==> config.mk <==
export PLATFORM = asap7
export DESIGN_NAME = rgb_fader
export DESIGN_NICKNAME = d
export VERILOG_FILES = /design/src/rtl/rgb_fader.sv
export SDC_FILE = /design/constraint.sdc
export NUM_CORES = 1
export LEC_CHECK = 0
export BUFFER_PORTS_ARGS = -buffer_cell BUFx2_ASAP7_75t_R
export CAP_MARGIN = 20
export CELL_PAD_IN_SITES_DETAIL_PLACEMENT = 0
export CELL_PAD_IN_SITES_GLOBAL_PLACEMENT = 1
export CORE_ASPECT_RATIO = 2
export CORE_MARGIN = 1
export CORE_UTILIZATION = 46
export CORNER = BC
export CTS_CLUSTER_DIAMETER = 8
export DETAILED_ROUTE_END_ITERATION = 7
export PLACE_DENSITY_LB_ADDON = 0.1
export SLEW_MARGIN = 20
export SYNTH_ARGS = -nofsm -noshare
export SYNTH_HDL_FRONTEND = slang
export SYNTH_SLANG_ARGS = --single-unit
==> constraint.sdc <==
# times in ps, capacitances in fF
create_clock -name i_clk -period 250 [get_ports i_clk]
set_clock_uncertainty 10 [all_clocks]
set_input_delay 50 -clock i_clk [delete_from_list [all_inputs] [get_ports i_clk]]
set_output_delay 50 -clock i_clk [all_outputs]
set_load 2 [all_outputs]
==> src/rtl/rgb_fader.sv <==
// Three-channel LED fader: each channel ramps its PWM level up or down one
// step per prescaler strobe, following a registered copy of the colour targets.
module rgb_fader #(
  parameter int PWM_BITS = 8,
  parameter int STEP_DIV = 4
) (
  input  logic       i_clk,
  input  logic       i_rst,
  input  logic [2:0] i_data,
  output logic       o_led_r,
  output logic       o_led_g,
  output logic       o_led_b,
  output logic       o_busy
);

  localparam logic [PWM_BITS-1:0] MAX = '1;
  localparam int PRE_W = (STEP_DIV > 1) ? $clog2(STEP_DIV) : 1;
  localparam logic [PRE_W-1:0] PRE_LAST = PRE_W'(STEP_DIV - 1);

  typedef enum logic [1:0] {
    OFF  = 2'd0,
    RISE = 2'd1,
    ON   = 2'd2,
    FALL = 2'd3
  } ch_state_t;

  // channel index i follows i_data[i]: 0 = blue, 1 = green, 2 = red
  logic [2:0]          target;
  logic [PWM_BITS-1:0] pwm_cnt;
  logic [PRE_W-1:0]    pre_cnt;
  logic                step;

  ch_state_t           state_q [3];
  ch_state_t           state_d [3];
  logic [PWM_BITS-1:0] level_q [3];
  logic [PWM_BITS-1:0] level_d [3];
  logic [2:0]          led_d;
  logic                busy_d;

  assign step = (pre_cnt == PRE_LAST);

  always_ff @(posedge i_clk or posedge i_rst) begin
    if (i_rst) begin
      target  <= '0;
      pwm_cnt <= '0;
      pre_cnt <= '0;
    end else begin
      target  <= i_data;
      pwm_cnt <= pwm_cnt + 1'b1;
      pre_cnt <= step ? '0 : pre_cnt + 1'b1;
    end
  end

  always_ff @(posedge i_clk or posedge i_rst) begin
    if (i_rst) begin
      for (int i = 0; i < 3; i++) begin
        state_q[i] <= OFF;
        level_q[i] <= '0;
      end
    end else begin
      for (int i = 0; i < 3; i++) begin
        state_q[i] <= state_d[i];
        level_q[i] <= level_d[i];
      end
    end
  end

  // A target flip wins over reaching an end point; the step still applies
  // on the edge the direction reverses.
  always_comb begin
    busy_d = 1'b0;
    led_d  = '0;
    for (int i = 0; i < 3; i++) begin
      state_d[i] = state_q[i];
      level_d[i] = level_q[i];
      case (state_q[i])
        OFF: begin
          level_d[i] = '0;
          if (target[i]) state_d[i] = RISE;
        end
        RISE: begin
          if (step && (level_q[i] != MAX)) level_d[i] = level_q[i] + 1'b1;
          if (!target[i])              state_d[i] = FALL;
          else if (level_d[i] == MAX)  state_d[i] = ON;
        end
        ON: begin
          level_d[i] = MAX;
          if (!target[i]) state_d[i] = FALL;
        end
        FALL: begin
          if (step && (level_q[i] != '0)) level_d[i] = level_q[i] - 1'b1;
          if (target[i])              state_d[i] = RISE;
          else if (level_d[i] == '0)  state_d[i] = OFF;
        end
        default: begin
          state_d[i] = OFF;
          level_d[i] = '0;
        end
      endcase
      led_d[i] = (level_q[i] == MAX) || (level_q[i] > pwm_cnt);
      if ((state_q[i] == RISE) || (state_q[i] == FALL)) busy_d = 1'b1;
    end
  end

  always_ff @(posedge i_clk or posedge i_rst) begin
    if (i_rst) begin
      o_led_r <= 1'b0;
      o_led_g <= 1'b0;
      o_led_b <= 1'b0;
      o_busy  <= 1'b0;
    end else begin
      o_led_r <= led_d[2];
      o_led_g <= led_d[1];
      o_led_b <= led_d[0];
      o_busy  <= busy_d;
    end
  end

endmodule

==> impl_metrics.json, run 1 <==
{
  "clock_path_buffers": 2,
  "synth_flop_cell": "DFFASRHQNx1",
  "start_util_pct": 46.72,
  "fin_area_um2": 65.89,
  "wl_m2_um": 380,
  "worst_pin_slew_ps": 116.6,
  "async_flop_share_pct": 100.0,
  "cp_num_buf_inv": 1,
  "die_area_um2": 171.3,
  "io-pin-count": 9,
  "routedWlPerCell_um": 2.062,
  "wl_m4_um": 56,
  "worstPathRequired_ps": 272,
  "overflow": 0,
  "stdcell_count": 642,
  "first_iter_violations": 73,
  "finalCritPeriodShare_pct": 98.07,
  "yosysWarnings": 1,
  "num_rows": 57,
  "wl_um": 1324,
  "cts_sinks": 47,
  "synthCells": 432,
  "port_buffers": 8,
  "cts_tree": "done",
  "crit_path_end_kind": "flop",
  "wl_m3_um": 833,
  "grt_pass1_wl_um": 2070,
  "cts_max_level": 2,
  "start_kind": "flop",
  "placed_area_um2": 64.55,
  "synth-seq-cells": 47,
  "final_common_cell": "BUFx3",
  "path_class": "flop to flop",
  "fmax_mhz": 4079,
  "synth_area_per_cell_um2": 0.1285,
  "grt_max_degree": 48,
  "cp_slowest_cell": "DFFASRHQNx1",
  "drv_cap": 0,
  "final_hold_viol_count": 0,
  "setup_viol": 0,
  "cts_root_buf": "BUFx4",
  "status": "finished clean",
  "clk_latency_ps": 44,
  "ir_drop_v": 0.004875,
  "cp.arrival_ps": 267,
  "grt_use_total_pct": 9.583,
  "final_layout_size_suffix_gt1_share_pct": 34.47,
  "drtPass1Iterations": 4,
  "drv_slew": 0,
  "path_max_fanout": 3,
  "period_needed_ps": 245.2,
  "holdWs_ps": 4.591,
  "p_leak_uw": 0.03776,
  "powerDensity_nw_per_um2": 28450,
  "drtAntennaViolNets": 0,
  "die_y_um": 17.54,
  "dp.cells": 629,
  "cp_slowest_stage_delay_ps": 46,
  "viasPerCell": 6.889,
  "drc_errors": 0,
  "place_congestion": 0.6186,
  "grt_pass1_vias": 4252,
  "clk_pin_slew_ps": 21,
  "cts_resized": 0,
  "cts_buffers": 5,
  "nNetsFinal": 532,
  "p_total_uw": 1875,
  "synth_area_um2": 55.52,
  "core_area_um2": 118.8,
  "ys_seq_area_share_pct": 32.09,
  "synthDistinctLibCells": 36,
  "holdCritPathClass": "input pin to flop",
  "vias": 4423,
  "die_w_um": 9.768,
  "antenna_cells": 0,
  "final_cell_mix": "BUFx3 (61), DFFASRHQNx1 (47), TIEHIx1 (47)",
  "syn2layout_area_growth_pct": 18.67,
  "relSlewSlack_pct": 63.55,
  "hpwl_um": 1044,
  "crit_chain": "OR5x1, OA211x2, BUFx3, AO21x1, OR5x1, AND3x1, NAND2x1, OA211x2",
  "crit_family": "simple AND/OR/NAND/NOR gates"
}
[repair_timing]
action / 4_1_cts / 5_1_grt
endpoints found under the setup margin: 0 / 2
endpoints found under the hold margin: 3 / 0
hold buffers: 3 / 0
setup buffers: 0 / 2
[per-stage QoR]
| stage | TNS (ps) | utilization (%) | worst slack (ps) |
|---|---|---|---|
| after CTS | 0 | 55.29 | 4.526 |
| final | 0 | 55.44 | 4.815 |
| after detailed placement | 0 | 54.31 | 7.942 |
| after global placement | 0 | 54.31 | 9.310 |
| after global routing | -0.07175 | 55.44 | -0.07175 |
| after floorplan | -33.48 | - | -17.92 |
[area by class of cell]
| type | count | area (µm²) |
|---|---|---|
| Fill cell | 681 | 52.95 |
| Multi-Input combinational cell | 306 | 33.20 |
| Sequential cell | 47 | 17.82 |
| Timing Repair Buffer | 75 | 6.576 |
| Tap cell | 114 | 3.324 |
| Tie cell | 47 | 2.056 |
| Inverter | 45 | 1.968 |
| Clock buffer | 7 | 0.8602 |
| Clock inverter | 1 | 0.08748 |
[cell usage after synthesis (2+ instances only)]
cell type,n,area (µm²)
AND2x2,15,1.312
AO221x1,5,0.7290
AO21x1,32,2.799
DFFASRHQNx1,47,17.82
OAI21x1,16,1.866
AND5x1,5,0.5832
OA211x2,14,1.633
OA21x2,27,2.756
OA22x2,2,0.2916
AOI21x1,12,1.400
OAI22x1,6,0.8748
XNOR2x2,22,3.528
AND4x1,13,1.327
NAND2x1,22,1.925
OR4x1,11,1.123
BUFx2,31,2.260
XOR2x2,5,0.8019
NOR2x1,13,1.137
OA222x2,2,0.3499
OR3x1,26,2.274
AOI22x1,3,0.4374
INVx1,45,1.968
OR5x1,9,1.050
AO32x1,4,0.4666
AOI211x1,2,0.3499
AO22x1,6,0.7873
MAJx2,2,0.2624
OR2x2,8,0.6998
AND3x1,20,1.750
[logic make-up (layout without fill, tap and decap cells)]
| logic type | after synthesis | in the layout | synth area share, % |
|---|---|---|---|
| DFF | 47 | 47 | 32.09 |
| adders and majority gates | 2 | 2 | 0.4727 |
| xor gates and xnor gates | 27 | 27 | 7.799 |
| AOI/OAI and AO/OA | 133 | 133 | 27.21 |
| other | 1 | 47 | 0.07878 |
| and+or+nand+nor | 144 | 144 | 24.32 |
| buffers and inverters | 78 | 128 | 8.036 |
[routing by layer]
layer / vias to the layer above / GRT usage, % / part of all wire [%]
M2: 2499 / 15.61 / 29
M1: 1693 / - / -
M6: 0 / 0 / 0
M5: 0 / 3.582 / 4.1
M7: - / 0 / 0
M4: 38 / 1.028 / 4.2
M3: 193 / 25.35 / 63
[worst paths after layout]
kind,to,cells past startpoint,from,slack (ps)
setup / recovery,state_q[2],8,level_q[12],5
hold / removal,target[1],2,i_data[1],5
setup reg to reg,state_q[2],8,level_q[12],5
hold reg to reg,pre_cnt[0],1,pre_cnt[0],40
max in group asynchronous,o_led_b,3,i_rst,175
min in group asynchronous,state_q[3],3,i_rst,25
[flip-flops by register name (all words and copies together), names as in the netlist]
register,count
o_led_g,1
o_led_b,1
pwm_cnt,8
target,3
level_q,24
o_busy,1
o_led_r,1
pre_cnt,2
state_q,6
[where the power goes]
group | internal, µW | switching [µW]
combinational | 608 | 591
sequential | 384 | 107
clock | 86.7 | 98.1
Note: power is estimated with default switching activity, not from simulation.
==> run 2: changes to the inputs <==
Settings changed: PLACE_DENSITY_LB_ADDON 0.1 to 0.08.
==> impl_metrics.json, run 2 (synthesis gave the netlist of run 1 again) <==
{
  "clockPowerShare_pct": 10.0,
  "drtPass1Iterations": 4,
  "wl_m3_um": 835,
  "reg2reg_slack_ps": 6,
  "num_rows": 57,
  "regArea_um2": 17.82,
  "powerDensity_nw_per_um2": 28370,
  "cts_root_buf": "BUFx4",
  "hold_depth": 2,
  "cts_buffers": 5,
  "worstPathRequired_ps": 282,
  "port_buffers": 8,
  "start_util_pct": 46.72,
  "drc_errors": 0,
  "io-pin-count": 9,
  "drv_slew": 0,
  "cp_slowest_stage_delay_ps": 66,
  "antenna_cells": 0,
  "first_iter_violations": 104,
  "ir_drop_v": 0.004946,
  "holdWs_ps": 2.189,
  "crit_start": "level_q[21]",
  "p_sw_uw": 800.0,
  "wl_m4_um": 49,
  "wl_um": 1316,
  "wl_m2_um": 381,
  "multiInputGateArea_um2": 33.20,
  "setup_viol": 0,
  "vias": 4392,
  "rr_startpoint": "level_q[21]",
  "path_class": "flop to flop",
  "final_layout_size_suffix_gt1_share_pct": 34.35,
  "cp_slowest_cell": "DFFASRHQNx1",
  "holdCritPathClass": "input pin to flop",
  "grt_max_degree": 48,
  "stdcell_count": 641,
  "cp.arrival_ps": 276,
  "relSlewSlack_pct": 63.67,
  "r2r-end": "state_q[4]",
  "cts_sinks": 47,
  "syn2layout_area_growth_pct": 18.67,
  "routedWlPerCell_um": 2.053,
  "overflow": 0,
  "status": "finished clean",
  "drv_cap": 0,
  "crit_family": "simple AND/OR/NAND/NOR gates",
  "whs_endpoint": "target[1]",
  "period_needed_ps": 244.0,
  "clk_pin_slew_ps": 24,
  "p_sw_share_pct": 42.80,
  "die_y_um": 17.54,
  "place_congestion": 0.6170,
  "nNetsFinal": 531,
  "dp.cells": 628,
  "clk_latency_ps": 46,
  "cp_num_buf_inv": 0,
  "viasPerCell": 6.852,
  "die_w_um": 9.768,
  "comb_power_share_pct": 63.5,
  "die_area_um2": 171.3,
  "top_regs": "level_q x24, pwm_cnt x8, state_q x6",
  "cts_max_level": 2,
  "largest_reg_flops": 24,
  "fmax_mhz": 4099,
  "cts_resized": 0,
  "intPower_uw": 1069,
  "r2r_cells": 7,
  "final_hold_viol_count": 0,
  "p_leak_uw": 0.03789,
  "grt_pass1_wl_um": 2067,
  "crit_chain": "AND5x1, OR4x1, XNOR2x2, AND4x1, OAI21x1, OR3x1, AND2x2",
  "regMostFlops": "level_q",
  "final_cell_mix": "BUFx3 (58), DFFASRHQNx1 (47), TIEHIx1 (47)",
  "worst_pin_slew_ps": 116.3,
  "hp-start": "i_data[1]",
  "core_area_um2": 118.8,
  "drtAntennaViolNets": 0,
  "fillCellCount": 709,
  "rsz0062_at_grt": "yes",
  "final_common_cell": "BUFx3",
  "seq_power_share_pct": 26.6,
  "grt_pass1_vias": 4197,
  "hpwl_um": 1045,
  "path_max_fanout": 10,
  "finalCritPeriodShare_pct": 97.59,
  "start_kind": "flop",
  "clock_path_buffers": 2,
  "crit_path_end_kind": "flop",
  "grt_use_total_pct": 9.539,
  "cts_tree": "done",
  "finalSetupTns_ps": 0
}
## run 2: cell types whose count changed in the layout (fill, tap and decap cells not counted), sizes merged
cell and change:
BUF -2, INV +1
## run 2: worst register-to-register path, delay by kind of cell, from the launching register on
family,cells,stage delay [ps]
simple gates,5,130
flops,1,66
compound gates,1,11
xor+xnor,1,24
## run 2: power groups by stage
stage | logic [µW] | registers (µW) | clock network (µW)
after floorplan | 979 | 460 | 0
after global placement | 1160 | 506 | 0
after detailed placement | 1160 | 506 | 0
after CTS | 1170 | 498 | 187
after global routing | 1230 | 503 | 194
final | 1190 | 497 | 186
## run 2: how the worst max path moves through the flow
stage	to	slack, ps	cells past startpoint
3_3_place_gp	state_q[0]	10	7
3_5_place_dp	state_q[0]	8	7
6_report	state_q[4]	6	7
4_1_cts	state_q[2]	5	7
2_1_floorplan	state_q[2]	-18	9
5_1_grt	state_q[2]	-2	8
## run 2: cell type report
cell class | instances | area share, %
Inverter | 45 | 2.987
Tap cell | 114 | 5.045
Clock buffer | 6 | 1.129
Multi-Input combinational cell | 306 | 50.39
Timing Repair Buffer | 74 | 10.02
Tie cell | 47 | 3.120
Clock inverter | 2 | 0.2655
Sequential cell | 47 | 27.04
## run 2: timing repair
action,CTS,global route
hold buffers,3,0
setup buffers,0,2
hold endpoints to repair,3,0
endpoints found under the setup margin,0,2
## run 2: per-stage QoR
step	worst slack [ps]	cell area, µm²	total power, µW	util (%)
floorplan	-17.92	57.59	1439	-
global placement	9.516	64.57	1668	54.34
detailed placement	8.115	64.57	1671	54.34
CTS	5.190	65.71	1855	55.29
global route	-1.543	65.89	1929	55.44
finish	6.036	65.89	1869	55.44
## run 2: routing by layer
layer	global-route usage [%]	share of wire [%]
M2	15.38	29
M3	25.64	63
M4	0.9114	3.7
M5	3.316	3.8
M6	0	0
M7	0	0
==> run 3: changes to the inputs <==
Settings changed: CELL_PAD_IN_SITES_DETAIL_PLACEMENT 0 to default, CELL_PAD_IN_SITES_GLOBAL_PLACEMENT 1 to default, CORE_UTILIZATION 46 to 57.
==> impl_metrics.json, run 3 (synthesis gave the netlist of run 1 again) <==
{
  "vias": 4450,
  "final_common_cell": "BUFx3",
  "crit_path_end_kind": "flop",
  "drtAntennaViolNets": 0,
  "relSlewSlack_pct": 64.55,
  "rsz0062_at_grt": "no",
  "die_area_um2": 143.3,
  "setup_viol": 0,
  "top_regs": "level_q x24, pwm_cnt x8, state_q x6",
  "syn2layout_area_growth_pct": 16.20,
  "final_layout_size_suffix_gt1_share_pct": 32.95,
  "port_buffers": 8,
  "path_class": "flop to flop",
  "drv_cap": 0,
  "cts_resized": 0,
  "routedWlPerCell_um": 1.987,
  "first_iter_violations": 114,
  "fmax_mhz": 4081,
  "cts_tree": "done",
  "finalCritPeriodShare_pct": 98.02,
  "multiInputGateArea_um2": 33.20,
  "drc_errors": 0,
  "clk_latency_ps": 45,
  "grt_pass1_wl_um": 1964,
  "num_rows": 51,
  "status": "finished clean",
  "worstPathRequired_ps": 282,
  "largest_reg_flops": 24,
  "ir_drop_v": 0.006132,
  "regArea_um2": 17.82,
  "cts_sinks": 47,
  "final_cell_mix": "BUFx3 (48), DFFASRHQNx1 (47), TIEHIx1 (47)",
  "grt_pass1_vias": 4137,
  "io-pin-count": 9,
  "nNetsFinal": 520,
  "cts_root_buf": "BUFx4",
  "path_max_fanout": 10,
  "regMostFlops": "level_q",
  "finalSetupTns_ps": 0,
  "setup_ws_ps": 4.941,
  "holdCritPathClass": "input pin to flop",
  "die_w_um": 8.978,
  "fillCellCount": 556,
  "holdWs_ps": 3.168,
  "cts_max_level": 2,
  "period_needed_ps": 245.1,
  "grt_use_total_pct": 10.95,
  "wl_um": 1228,
  "grt_max_degree": 48,
  "dp.cells": 605,
  "drtPass1Iterations": 4,
  "drv_slew": 0,
  "stdcell_count": 618,
  "postLayoutCoreUtil_pct": 67.78,
  "overflow": 0,
  "viasPerCell": 7.201,
  "antenna_cells": 0,
  "dpl_worst_slack_ps": 9.150,
  "cts_buffers": 5,
  "cp.arrival_ps": 277,
  "die_y_um": 15.96,
  "powerDensity_nw_per_um2": 28450,
  "start_util_pct": 58.33,
  "start_kind": "flop",
  "final_hold_viol_count": 0,
  "core_area_um2": 95.18,
  "worst_pin_slew_ps": 113.5,
  "place_congestion": 0.6617,
  "clk_pin_slew_ps": 23,
  "clock_path_buffers": 2,
  "p_leak_uw": 0.03664,
  "hpwl_um": 972.5
}
==> run 3: cell types whose count changed in the layout (fill, tap and decap cells not counted), sizes merged <==
cell / delta
BUF: -11
==> run 3: final cells by class <==
| type | count | area share (%) |
|---|---|---|
| Multi-Input combinational cell | 306 | 51.46 |
| Sequential cell | 47 | 27.62 |
| Timing Repair Buffer | 63 | 8.655 |
| Tap cell | 102 | 4.610 |
| Tie cell | 47 | 3.186 |
| Inverter | 45 | 3.051 |
| Clock buffer | 6 | 1.153 |
| Clock inverter | 2 | 0.2712 |
==> run 3: worst paths after layout <==
path / from / slack [ps] / depth (start not counted) / endpoint
setup / recovery: level_q[21] / 5 / 7 / state_q[4]
hold / removal: i_data[1] / 3 / 2 / target[1]
setup reg to reg: level_q[21] / 5 / 7 / state_q[4]
hold reg to reg: pwm_cnt[0] / 39 / 0 / pwm_cnt[0]
max in group asynchronous: i_rst / 182 / 3 / level_q[22]
min in group asynchronous: i_rst / 8 / 3 / target[1]
==> run 3: worst max-delay path, stage by stage, from the launching register on <==
cell and delay (ps):
DFFASRHQNx1 66, AND5x1 37, OR4x1 29, XNOR2x2 23, AND4x1 27, OAI21x1 11, OR3x1 21, AND2x2 14
==> run 3: layer usage <==
metal | track usage, % | wire (µm) | up-vias
M5 | 3.682 | 49 | 0
M4 | 1.533 | 78 | 48
M6 | 0 | 0 | 0
M1 | - | - | 1669
M3 | 27.60 | 745 | 272
M2 | 19.21 | 354 | 2461
M7 | 0 | 0 | -
==> run 3: per-stage QoR <==
stage	power (µW)	area [µm²]
finish	1835	64.52
global route	1890	64.52
CTS	1811	64.22
detailed placement	1632	63.09
global placement	1621	63.09
floorplan	1439	57.59
==> run 3: repair_timing <==
item,CTS,global route
hold buffers,3,0
setup buffers,0,2
setup endpoints to repair,0,2
hold endpoints to repair,3,0
==> run 3: power by group <==
part	internal (µW)	switching, µW	leakage (µW)
Clock	80.7	101	0.000739
Sequential	384	107	0.00555
Combinational	581	582	0.0304
Total	1050	790	0.0366
